### src/rtl/alu_result_writeback_if.sv
// Result handshake between the combinational ALU and the writeback stage.
// The ALU side drives the master modport; the writeback stage uses slave.
interface alu_result_writeback_if #(
    parameter int unsigned WIDTH = 32,
    parameter int unsigned AW    = 3
);
    logic             in_valid;
    logic             in_ready;
    logic [AW-1:0]    in_rd;
    logic [WIDTH-1:0] in_lo;
    logic [WIDTH-1:0] in_hi;
    logic             in_dual;
    logic [3:0]       in_status;
    logic             in_status_en;

    modport master (
        output in_valid,
        output in_rd,
        output in_lo,
        output in_hi,
        output in_dual,
        output in_status,
        output in_status_en,
        input  in_ready
    );

    modport slave (
        input  in_valid,
        input  in_rd,
        input  in_lo,
        input  in_hi,
        input  in_dual,
        input  in_status,
        input  in_status_en,
        output in_ready
    );
endinterface

### src/rtl/alu_result_writeback.sv
// ALU result writeback: commits results to a register file (reg 0 hardwired
// to zero) and a status register. Dual-result operations write lo on accept
// and hi on the following edge. Read ports bypass the write in flight.
module alu_result_writeback #(
    parameter int unsigned WIDTH = 32,
    parameter int unsigned AW    = 3,
    parameter int unsigned CNTW  = 16
) (
    input  logic                 clk,
    input  logic                 rst_n,
    alu_result_writeback_if.slave in_bus,
    input  logic [AW-1:0]        rd_addr1,
    input  logic [AW-1:0]        rd_addr2,
    output logic [WIDTH-1:0]     rd_data1,
    output logic [WIDTH-1:0]     rd_data2,
    output logic [3:0]           status_q,
    output logic                 busy,
    output logic [CNTW-1:0]      retire_cnt
);

    localparam int unsigned NREGS = 1 << AW;

    typedef enum logic {
        IDLE   = 1'b0,
        SECOND = 1'b1
    } state_t;

    state_t           state;
    logic [WIDTH-1:0] regs [NREGS];
    logic [WIDTH-1:0] hold_data;
    logic [AW-1:0]    hold_addr;

    logic             accept;
    logic             wr_en;
    logic [AW-1:0]    wr_addr;
    logic [WIDTH-1:0] wr_data;

    // Ready is gated by rst_n so it reads 0 throughout reset.
    assign in_bus.in_ready = rst_n && (state == IDLE);
    assign accept          = in_bus.in_valid && in_bus.in_ready;

    // Select the single write port source: pending hi word in SECOND, else the accepted lo word.
    always_comb begin
        wr_en   = 1'b0;
        wr_addr = '0;
        wr_data = '0;
        if (state == SECOND) begin
            wr_en   = 1'b1;
            wr_addr = hold_addr;
            wr_data = hold_data;
        end else if (accept) begin
            wr_en   = 1'b1;
            wr_addr = in_bus.in_rd;
            wr_data = in_bus.in_lo;
        end
    end

    // Read ports: zero register first, then same-cycle write bypass, then stored contents.
    always_comb begin
        rd_data1 = regs[rd_addr1];
        rd_data2 = regs[rd_addr2];
        if (rd_addr1 == '0) begin
            rd_data1 = '0;
        end else if (wr_en && (rd_addr1 == wr_addr)) begin
            rd_data1 = wr_data;
        end
        if (rd_addr2 == '0) begin
            rd_data2 = '0;
        end else if (wr_en && (rd_addr2 == wr_addr)) begin
            rd_data2 = wr_data;
        end
    end

    // Sequencer, register file, flags and retire counter.
    always_ff @(posedge clk or negedge rst_n) begin
        if (!rst_n) begin
            state      <= IDLE;
            busy       <= 1'b0;
            hold_data  <= '0;
            hold_addr  <= '0;
            status_q   <= '0;
            retire_cnt <= '0;
            for (int unsigned i = 0; i < NREGS; i++) begin
                regs[i] <= '0;
            end
        end else begin
            // Writes to register 0 are dropped, which also covers the wrapped hi write.
            if (wr_en && (wr_addr != '0)) begin
                regs[wr_addr] <= wr_data;
            end

            case (state)
                IDLE: begin
                    if (accept) begin
                        if (in_bus.in_status_en) begin
                            status_q <= in_bus.in_status;
                        end
                        if (in_bus.in_dual) begin
                            hold_data <= in_bus.in_hi;
                            hold_addr <= in_bus.in_rd + AW'(1);
                            state     <= SECOND;
                            busy      <= 1'b1;
                        end else begin
                            retire_cnt <= retire_cnt + CNTW'(1);
                        end
                    end
                end
                SECOND: begin
                    retire_cnt <= retire_cnt + CNTW'(1);
                    state      <= IDLE;
                    busy       <= 1'b0;
                end
                default: begin
                    state <= IDLE;
                    busy  <= 1'b0;
                end
            endcase
        end
    end

endmodule

### src/flat_wrapper.sv
// flat-port wrapper written by rule: the top's interface ports become plain ports
module alu_result_writeback_flat 
#(
    parameter int unsigned WIDTH = 32,
    parameter int unsigned AW    = 3,
    parameter int unsigned CNTW  = 16
)
  (clk, rst_n, rd_addr1, rd_addr2, rd_data1, rd_data2, status_q, busy, retire_cnt, in_bus_in_valid, in_bus_in_rd, in_bus_in_lo, in_bus_in_hi, in_bus_in_dual, in_bus_in_status, in_bus_in_status_en, in_bus_in_ready);
  alu_result_writeback_if #(.WIDTH(WIDTH), .AW(AW)) in_bus_i ();
  input  logic clk;
  input  logic rst_n;
  input  logic [AW-1:0] rd_addr1;
  input  logic [AW-1:0] rd_addr2;
  output logic [WIDTH-1:0] rd_data1;
  output logic [WIDTH-1:0] rd_data2;
  output logic [3:0] status_q;
  output logic busy;
  output logic [CNTW-1:0] retire_cnt;
  input wire logic [$bits(in_bus_i.in_valid)-1:0] in_bus_in_valid;
  input wire logic [$bits(in_bus_i.in_rd)-1:0] in_bus_in_rd;
  input wire logic [$bits(in_bus_i.in_lo)-1:0] in_bus_in_lo;
  input wire logic [$bits(in_bus_i.in_hi)-1:0] in_bus_in_hi;
  input wire logic [$bits(in_bus_i.in_dual)-1:0] in_bus_in_dual;
  input wire logic [$bits(in_bus_i.in_status)-1:0] in_bus_in_status;
  input wire logic [$bits(in_bus_i.in_status_en)-1:0] in_bus_in_status_en;
  output wire logic [$bits(in_bus_i.in_ready)-1:0] in_bus_in_ready;
  assign in_bus_i.in_valid = in_bus_in_valid;
  assign in_bus_i.in_rd = in_bus_in_rd;
  assign in_bus_i.in_lo = in_bus_in_lo;
  assign in_bus_i.in_hi = in_bus_in_hi;
  assign in_bus_i.in_dual = in_bus_in_dual;
  assign in_bus_i.in_status = in_bus_in_status;
  assign in_bus_i.in_status_en = in_bus_in_status_en;
  assign in_bus_in_ready = in_bus_i.in_ready;
  alu_result_writeback #(.WIDTH(WIDTH), .AW(AW), .CNTW(CNTW)) u_core (.clk(clk), .rst_n(rst_n), .in_bus(in_bus_i), .rd_addr1(rd_addr1), .rd_addr2(rd_addr2), .rd_data1(rd_data1), .rd_data2(rd_data2), .status_q(status_q), .busy(busy), .retire_cnt(retire_cnt));
endmodule
### config.mk
export PLATFORM = ihp-sg13g2
export DESIGN_NAME = alu_result_writeback_flat
export DESIGN_NICKNAME = d
export VERILOG_FILES = /design/src/rtl/alu_result_writeback_if.sv /design/src/rtl/alu_result_writeback.sv /design/src/flat_wrapper.sv
export SDC_FILE = /design/constraint.sdc
export NUM_CORES = 1
export LEC_CHECK = 0
export CAP_MARGIN = 5
export CORE_UTILIZATION = 25
export DETAILED_ROUTE_END_ITERATION = 8
export DONT_BUFFER_PORTS = 1
export SLEW_MARGIN = 20
export SYNTH_ARGS = -nofsm -noshare
export SYNTH_HDL_FRONTEND = slang
export SYNTH_SLANG_ARGS = --single-unit
### constraint.sdc
create_clock -name clk -period 1.9 [get_ports clk]
set_clock_uncertainty 0.2 [all_clocks]
set_input_delay 0.38 -clock clk [delete_from_list [all_inputs] [get_ports clk]]
set_output_delay 0.38 -clock clk [all_outputs]
set_load 0.01 [all_outputs]
==> results.cfg, run 1 <==
[sta]
drv_slew = 0
finalCriticalPeriod_ps = 2144
post-route-period-util_pct = 112.8
fmax_ghz = 0.4664
final.setup.worst_slack_ps = -244.1
maxSlewHeadroom_pct = 82.70
drv_fanout = 0
setup_viol = 64
final_hold_viol_count = 0
setup_tns_ps = -11740
rsz0062_at_grt = yes
worst_hold_slack_ps = 37.85
worst_pin_slew_ps = 433.9

[layout]
stdcell_area_sq_um = 32920
drive_gt1_share_pct = 13.41
fin_cells = 1678
nets = 1756
area_growth_syn_to_layout_pct = 17.58
ff_latch_area_sq_um = 13770
mostFrequentLayoutCell = dfrbpq_1
final_cell_mix = dfrbpq_1, nand2_1, o21ai_1
multi_input_area_sq_um = 12750
fillCellCount = 7183
n_antenna_cell = 0
fin_util_pct = 29.62

[run_status]
violations = setup timing
outcome = finished, violations left

[pwr]
p_leak_nw = 5141
p_per_area_nw_per_um2 = 565.1
ir_worst_vdd_mv = 11.48

[clock_network]
clkTransAtPathRegs_ps = 20
clk_path_buf_depth = 3
cts_tree = done
cts_num_sinks = 281
htree_levels = 3
root_buffer = buf_16
insertion_delay_ps = 290
cts_buffers = 45

[critical_path]
r2r_start = u_core.state
startpoint = rst_n
timing.critical_path.buf_inv = 3
start_kind = primary input
crit_fanout = 286
cpMaxStageDelayCell = mux2_1
cp_common_cell = buf_2
path_delay_family = buffers and inverters
endpoint_kind = primary output
cp.arrival_ps = 1560
reg2regPathDepth = 7
cp.required_ps = 1320
crit_type = primary input to primary output
worst_path_largest_cell_delay_ps = 200
worstPathCellList = nand3_1, o21ai_1, buf_2, xor2_1, nor3_2, buf_2, buf_8, mux2_1
critical_path_depth = 8

[floorplanning]
rows = 88
core_area_sq_um = 111100
tap_cells = 0
die_h_um = 369.6
dieArea_sq_um = 136600
die-width_um = 369.6
initial_core_util_pct = 25.19
pin_count = 168

[logic_synthesis]
synth_area_sq_um = 27990
ys.warnings.count = 1
synth_fp_nets = 1595
synthCells = 1513
yosysSeqAreaShare_pct = 49.18
ys_seq_elements = 281
synth.distinct_cells = 29
syn_avg_cell_area_sq_um = 18.50

[global_routing]
grt_pass1_vias = 12430
grt.overflow.total = 0
grt_pass1_wl_um = 100800
grt.total_usage_pct = 6.481
grt_max_degree = 287
grt_antenna_before_repair = 0

[place]
place_hpwl_um = 48950
place_inst = 1580
gp_congestion = 0.5018
place_area_sq_um = 29760
io_buffers = 0

[detailed_routing]
wl_um = 69680
wl_per_cell_um = 41.52
wl_metal3_um = 31660
wl_metal4_um = 1700
dr.first_iter.drc_count = 673
top_layer = Metal5
ant_nets = 0
routed-via-count = 12360
drcViolationCount = 0
vias_per_cell = 7.364
dr.pass1.iters = 4
wl_metal2_um = 36310

[min_path]
min_path_type = primary input to async pin

[flow_run]
drv_cap = 0
## what timing repair did
action / 4_1_cts / 5_1_grt
setup buffers: 4 / 5
hold endpoints to repair: 29 / 10
pin swaps: 4 / 3
setup endpoints to repair: 64 / 74
hold buffers: 29 / 10
resized for setup: 14 / 8
## cells by family (layout without fill, tap and decap cells)
| family | Yosys count | in the layout | share of synthesized area (%) |
|---|---|---|---|
| compound gates | 395 | 395 | 13.46 |
| xor+xnor | 26 | 26 | 1.348 |
| buf+inv | 169 | 334 | 5.348 |
| flops | 281 | 281 | 49.18 |
| mux | 229 | 229 | 19.41 |
| simple gates | 413 | 413 | 11.25 |
## cell type report
cell class,count,area share [%]
clock buffers,50,6.890
clock inverters,1,0.01654
inverters,3,0.04961
multi-input cells,1063,38.72
flip-flops and latches,281,41.82
repair buffers,280,12.50
## cells in the mapped netlist
cell type,instances,area [sq um]
nand4_1,5,54.43
a21o_1,3,38.10
and3_1,1,12.70
buf_8,7,165.1
and2_2,1,10.89
a21oi_2,2,29.03
nor2b_1,12,108.9
inv_1,3,16.33
mux2_1,165,2994
nand3b_1,2,25.40
nand3_1,7,63.50
and4_1,1,14.52
nor2_1,165,1198
o21ai_1,193,1751
xor2_1,8,116.1
nand2_1,202,1466
buf_2,53,480.8
and2_1,6,54.43
a22oi_1,92,998.1
nor2b_2,2,25.40
nor3_2,3,48.99
buf_4,9,130.6
buf_1,97,704.0
nor4_2,1,21.77
a21oi_1,105,952.6
dfrbpq_1,281,13770
xnor2_1,18,261.3
nor3_1,5,45.36
mux4_1,64,2439
## layer usage
metal   GRT usage, %  vias to the layer above
Metal1             -                     5978
Metal2         15.79                     6097
Metal3         10.58                      279
Metal4       0.01848                        2
Metal5             0                        -
## through the flow
step | setup slack [ps] | power [W]
floorplan | 8.260 | 0.01202
detailed placement | -517.1 | 0.01284
global placement | -804.0 | 0.01271
finish | -244.1 | 0.01860
global route | -567.3 | 0.01920
CTS | -415.3 | 0.01861
## sequential cells by signal, indices dropped and copies added (netlist names)
register and count:
u_core.busy 1, u_core.hold_addr 3, u_core.hold_data 32, u_core.regs 224, u_core.retire_cnt 16, u_core.state 1, u_core.status_q 4
## power by group
group	internal [W]	total, W	switching, W
registers	0.00967	0.0103	0.000648
clock network	0.00383	0.00574	0.00191
logic	0.00142	0.00254	0.00112
total	0.0149	0.0186	0.00368
## path summary, 6_finish.rpt
check                                              to  slack (ps)
worst min register to register        u_core.regs[14]          90
worst min-delay path               u_core.status_q[0]          40
min in group clk                      u_core.regs[14]          90
worst max register to register  u_core.retire_cnt[15]         260
max in group asynchronous         u_core.hold_data[9]        1130
worst max-delay path                     rd_data1[25]        -240
Note: power is estimated with default switching activity, not from simulation.
==> run 2, diff against run 1 <==
--- a/config.mk
+++ b/config.mk
@@ -6,9 +6,12 @@
 export NUM_CORES = 1
 export LEC_CHECK = 0
 export CAP_MARGIN = 5
+export CELL_PAD_IN_SITES_DETAIL_PLACEMENT = 1
+export CELL_PAD_IN_SITES_GLOBAL_PLACEMENT = 1
 export CORE_UTILIZATION = 25
 export DETAILED_ROUTE_END_ITERATION = 8
 export DONT_BUFFER_PORTS = 1
+export PLACE_DENSITY = 0.52
 export SLEW_MARGIN = 20
 export SYNTH_ARGS = -nofsm -noshare
 export SYNTH_HDL_FRONTEND = slang
==> run 2 against run 1 <==
Against the previous run: core utilization up 0.41 points; global-route usage up 0.65 points; critical path type is now flip-flop to primary output; flip-flop and latch count unchanged; routed wire length up 11%; the run ends with fanout limit, setup timing unresolved; sequential share of layout area down 0.57 points; count of clock-buffer cells in the layout unchanged; maximum frequency up 2.7%; die area unchanged; power up 0.79%; setup slack better by 57 ps; cell area up 1.4%.
==> results.cfg, run 2 (synthesized netlist as in run 1, its figures left out) <==
[detailed_routing]
routed-via-count = 12150
wl_per_cell_um = 45.61
vias_per_cell = 7.165
dr.pass1.iters = 4
ant_nets = 0
wl_um = 77360
dr.first_iter.drc_count = 552
drcViolationCount = 0

[critical_path]
crit_type = flip-flop to primary output
r2r-end = u_core.regs[22]
rrSetupSlack_ps = 210
worst_path_largest_cell_delay_ps = 230
endpoint_kind = primary output
cpMaxStageDelayCell = dfrbpq_2
reg2regPathDepth = 12
r2r_start = u_core.state
path_delay_family = buffers and inverters
cp_common_cell = buf_8
worstPathCellList = buf_8, nor2b_2, a21oi_2, xnor2_1, nor3_2, buf_8, buf_16, mux2_2
start_kind = flip-flop
cp.arrival_ps = 1510
startpoint = u_core.state
crit_path_end = rd_data1[1]
crit_fanout = 8
cp.required_ps = 1320
critical_path_depth = 8
timing.critical_path.buf_inv = 3

[global_routing]
grt_pass1_vias = 13060
grt_pass1_wl_um = 109400
grt_antenna_before_repair = 0
grt.overflow.total = 0
grt_max_degree = 287
grt.total_usage_pct = 7.133

[floorplanning]
rows = 88
die_h_um = 369.6
core_area_sq_um = 111100
dieArea_sq_um = 136600
tap_cells = 0
die-width_um = 369.6
pin_count = 168
initial_core_util_pct = 25.19

[clock_network]
clk_path_buf_depth = 3
cts_buffers = 45
insertion_delay_ps = 280
cts_tree = done
clkTransAtPathRegs_ps = 30
htree_levels = 3
root_buffer = buf_16
cts_num_sinks = 281

[layout]
stdcell_area_sq_um = 33370
multi_input_area_sq_um = 12790
nets = 1774
final_cell_mix = dfrbpq_1, nand2_1, o21ai_1
largest_reg_flops = 224
n_antenna_cell = 0
largestRegisters = u_core.regs: 224 flops, u_core.hold_data: 32 flops, u_core.retire_cnt: 16 flops
ff_latch_area_sq_um = 13770
fin_util_pct = 30.03
drive_gt1_share_pct = 14.68
largest-register = u_core.regs
area_growth_syn_to_layout_pct = 19.22
mostFrequentLayoutCell = dfrbpq_1
fillCellCount = 7631

[sta]
final.setup.worst_slack_ps = -186.9
setup_viol = 64
worst_pin_slew_ps = 498.5
drv_slew = 0
setup_tns_ps = -8556
final_hold_viol_count = 0
drv_fanout = 5
fmax_ghz = 0.4792
finalCriticalPeriod_ps = 2087
maxSlewHeadroom_pct = 80.12
post-route-period-util_pct = 109.8
rsz0062_at_grt = yes

[run_status]
outcome = finished, violations left
violations = fanout limit, setup timing

[flow_run]
drv_cap = 0

[pwr]
p_per_area_nw_per_um2 = 561.8
p_leak_nw = 4986
ir_worst_vdd_mv = 18.21

[place]
place_area_sq_um = 29800
gp_congestion = 0.5089
io_buffers = 0
place_hpwl_um = 52340

[min_path]
min_path_type = primary input to flip-flop
[run 2: cell types whose count changed in the layout (fill, tap and decap cells not counted), moves of 2 or more]
cell | previous run | this run
mux2_1 | 157 | 148
buf_1 | 83 | 95
buf_4 | 41 | 44
buf_16 | 60 | 65
dlygate4sd3_1 | 39 | 37
nor3_2 | 3 | 5
buf_8 | 59 | 65
nor3_1 | 5 | 3
buf_2 | 48 | 42
mux2_2 | 8 | 17
[run 2: per-layer routing]
layer,global-route usage (%),up-vias,routed length [um]
Metal1,-,6009,-
Metal2,16.94,6008,40260
Metal3,12.01,134,36030
Metal4,0,0,1075
Metal5,0,-,0
[run 2: how the worst min path moves through the flow]
stage | endpoint | cells past startpoint | slack [ps] | startpoint
global route | u_core.status_q[2] | 1 | 0.3 | in_bus_in_status[2]
global placement | u_core.regs[46] | 2 | 80 | u_core.regs[46]
detailed placement | u_core.regs[75] | 2 | 90 | u_core.regs[75]
floorplan | u_core.regs[38] | 2 | 70 | u_core.regs[38]
CTS | u_core.status_q[2] | 1 | 0.05 | in_bus_in_status[2]
finish | u_core.status_q[2] | 1 | 50 | in_bus_in_status[2]
[run 2: area by class of cell]
class	count	area share, %
Clock buffer	50	6.796
Clock inverter	1	0.01631
Inverter	3	0.04893
Multi-Input combinational cell	1063	38.32
Sequential cell	281	41.25
Timing Repair Buffer	298	13.56
[run 2: what timing repair did]
| action | CTS | global route |
|---|---|---|
| pin swaps | 6 | 25 |
| gates cloned | 0 | 4 |
| endpoints found under the hold margin | 32 | 12 |
| hold buffers | 32 | 5 |
| endpoints found under the setup margin | 244 | 329 |
| setup buffers | 11 | 13 |
| gates resized for setup | 32 | 24 |
[run 2: worst register-to-register path: stages, from the launching register on]
cell      delay (ps)
dfrbpq_2         230
buf_8            100
nor2b_2           70
buf_1             80
buf_1             60
a21o_1           130
buf_1            120
nand3_1          160
buf_4            130
buf_8             90
buf_4             90
nand2_1           40
o21ai_1           40
[run 2: metrics by stage]
step / instances / power [W] / hold slack (ps) / setup slack [ps]
2_1_floorplan: 1513 / 0.01202 / 71.70 / 8.260
3_3_place_gp: 1577 / 0.01276 / 79.43 / -832.8
3_5_place_dp: 1579 / 0.01285 / 87.69 / -649.6
4_1_cts: 1673 / 0.01875 / 0.04730 / -561.9
5_1_grt: 1696 / 0.01944 / 0.2642 / -403.1
6_report: 1696 / 0.01875 / 47.33 / -186.9
[run 2: power breakdown]
part           switching, W  internal [W]
logic               0.00120       0.00144
registers          0.000642       0.00967
clock network       0.00196       0.00383
==> run 3, diff against run 2 <==
--- a/config.mk
+++ b/config.mk
@@ -5,13 +5,14 @@
 export SDC_FILE = /design/constraint.sdc
 export NUM_CORES = 1
 export LEC_CHECK = 0
+export ABC_AREA = 1
 export CAP_MARGIN = 5
 export CELL_PAD_IN_SITES_DETAIL_PLACEMENT = 1
 export CELL_PAD_IN_SITES_GLOBAL_PLACEMENT = 1
 export CORE_UTILIZATION = 25
 export DETAILED_ROUTE_END_ITERATION = 8
 export DONT_BUFFER_PORTS = 1
-export PLACE_DENSITY = 0.52
+export PLACE_DENSITY = 0.54
 export SLEW_MARGIN = 20
 export SYNTH_ARGS = -nofsm -noshare
 export SYNTH_HDL_FRONTEND = slang
==> run 3 against run 2 <==
Against the previous run: the flow finishes with violations (setup timing); cell area grew 9.8%; cell count grew 34%; non-clock buffer count grew 160; combinational power shrank 8.3%; first-iteration DRC count grew 11%; count of clock-buffer cells in the layout is the same; maximum frequency shrank 13%; synthesized cell count grew 30%; flip-flop and latch count is the same; die area grew 2.7%; core utilization grew 2.1 points; critical path type is now primary input to primary output.
==> results.cfg, run 3 <==
[run_status]
outcome = finished, violations left
violations = setup timing

[critical_path]
crit_fanout = 283
start_kind = primary input
cp.arrival_ps = 1820
worstPathCellList = inv_8, nor3_2, buf_1, a22oi_1, xnor2_1, nor2_1, nand3_1, buf_4, buf_16, buf_16, o21ai_1, nor2b_2, buf_2
worst_path_largest_cell_delay_ps = 150
cp_common_cell = buf_16
crit_type = primary input to primary output
path_delay_family = buffers and inverters
timing.critical_path.buf_inv = 6
cp.required_ps = 1320
cpMaxStageDelayCell = nor3_2
endpoint_kind = primary output

[pwr]
swShare_pct = 20.50
switchingPower_w = 0.003692
p_per_area_nw_per_um2 = 491.5
p_comb_share_pct = 13.4
seqPwrFrac_pct = 54.2
cell_internal_pwr_w = 0.01431
p_leak_nw = 4916
p_total_w = 0.01801
ir_worst_vdd_mv = 8.368
pwr-share-clk_pct = 32.3

[logic_synthesis]
synth_area_sq_um = 28830
post-synth-top-count-cell = o21ai_1
ys_top_cells_by_count = o21ai_1, nand2_1, dfrbpq_1, a21oi_1, inv_1
synthXorXnorAreaFrac_pct = 0.9062
muxShareOfSynthArea_pct = 2.266
synth.top_cell.area_share_pct = 47.75
yosys.area_share.simple_pct = 12.15
synth.distinct_cells = 28
yosys.area.top_type = dfrbpq_1
synth_compound_area_share_pct = 26.72
syn_avg_cell_area_sq_um = 14.63
ys.warnings.count = 1
yosys-top-cells-area = dfrbpq_1, o21ai_1, nand2_1
ys.flop_type = dfrbpq_1
synth_comb_area_leader = compound AO/OA/AOI/OAI gates
synthCells = 1971
ys_seq_elements = 281
yosysSeqAreaShare_pct = 47.75
synth_fp_nets = 2053

[layout]
largest_reg_flops = 224
largest-register = u_core.regs
nets = 2359
drive_gt1_share_pct = 17.54
largestRegisters = u_core.regs: 224 flops, u_core.hold_data: 32 flops, u_core.retire_cnt: 16 flops
final_cell_mix = o21ai_1, nand2_1, dfrbpq_1
n_antenna_cell = 0
area_growth_syn_to_layout_pct = 27.05
fin_util_pct = 32.13
mostFrequentLayoutCell = o21ai_1

[sta]
drv_slew = 0
post-route-period-util_pct = 126.2
drv_fanout = 0
maxSlewHeadroom_pct = 86.62
setup_viol = 64
rsz0062_at_grt = yes
setup_tns_ps = -27880
finalCriticalPeriod_ps = 2398
final.setup.worst_slack_ps = -498.5
fmax_ghz = 0.4169
worst_pin_slew_ps = 335.5
final_hold_viol_count = 0

[floorplanning]
tap_cells = 0
core_area_sq_um = 114000
die_h_um = 374.6
initial_core_util_pct = 25.29
pin_count = 168
rows = 89
die-width_um = 374.6
dieArea_sq_um = 140300

[clock_network]
clkTransAtPathRegs_ps = 20
cts_buffers = 45
root_buffer = buf_16
htree_levels = 3
cts_tree = done
insertion_delay_ps = 270
cts_num_sinks = 281
clk_path_buf_depth = 3

[detailed_routing]
dr.first_iter.drc_count = 610
wl_metal2_um = 42190
wl_metal4_um = 1303
routed-via-count = 14990
wl_metal3_um = 41820
ant_nets = 0
wl_um = 85330
vias_per_cell = 6.573
dr.pass1.iters = 5
drcViolationCount = 0
wl_per_cell_um = 37.41

[global_routing]
grt.total_usage_pct = 7.773
grt_max_degree = 284
grt_pass1_vias = 16030
grt_antenna_before_repair = 0
grt_pass1_wl_um = 125400
grt.overflow.total = 0

[flow_run]
drv_cap = 0

[place]
pre_cts_ws_ps = -1136
gp_congestion = 0.5422
io_buffers = 0
place_hpwl_um = 61770

[min_path]
min_path_type = primary input to flip-flop
-- run 3: worst paths after layout --
path                                        from                   end  slack, ps  cells past startpoint
min in group asynchronous                  rst_n    u_core.status_q[2]        100                      0
worst max register to register      u_core.state      u_core.regs[170]         40                      8
worst max-delay path                       rst_n          rd_data2[31]       -500                     13
max in group asynchronous                  rst_n       u_core.regs[27]       1210                      0
worst min-delay path            in_bus_in_hi[29]  u_core.hold_data[29]         40                      1
worst min register to register  u_core.regs[154]      u_core.regs[154]         90                      2
-- run 3: area by class of cell --
type	instances	area, sq um
Fill cell	8096	77370
Sequential cell	281	13770
Multi-Input combinational cell	1310	12440
Timing Repair Buffer	458	7120
Clock buffer	50	2268
Inverter	181	1040
Clock inverter	1	5.443
-- run 3: layer usage --
layer	up-vias	track usage [%]	part of all wire [%]
Metal1	7494	-	-
Metal4	2	0.05057	1.5
Metal5	-	0	0.012
Metal2	7308	17.72	49
Metal3	188	13.65	49
-- run 3: cells by family (layout without fill, tap and decap cells) --
| group | count (synthesis) | after routing |
|---|---|---|
| DFF | 281 | 281 |
| and+or+nand+nor | 450 | 450 |
| buffers and inverters | 380 | 690 |
| muxes | 36 | 36 |
| xor gates and xnor gates | 18 | 18 |
| AOI/OAI and AO/OA | 806 | 806 |
-- run 3: timing repair --
action                                  4_1_cts  5_1_grt
pin swaps                                    25       16
resized for setup                           130       17
hold buffers                                 35        0
endpoints found under the setup margin      295      337
endpoints found under the hold margin        35        0
setup buffers                                71       11
-- run 3: power groups by stage --
stage               Sequential (W)  Combinational, W  Clock (W)
floorplan                  0.00969           0.00146          0
global placement           0.00981           0.00217          0
detailed placement         0.00983           0.00223          0
CTS                        0.00978           0.00243    0.00586
global route               0.00986           0.00270    0.00608
finish                     0.00977           0.00242    0.00582
-- run 3: through the flow --
step,hold slack [ps],area (sq um),std cells
detailed placement,79.30,32170,2161
global route,5.556,36630,2281
CTS,0.7928,36610,2294
global placement,76.33,32160,2160
floorplan,67.45,29280,1971
finish,44.11,36630,2281
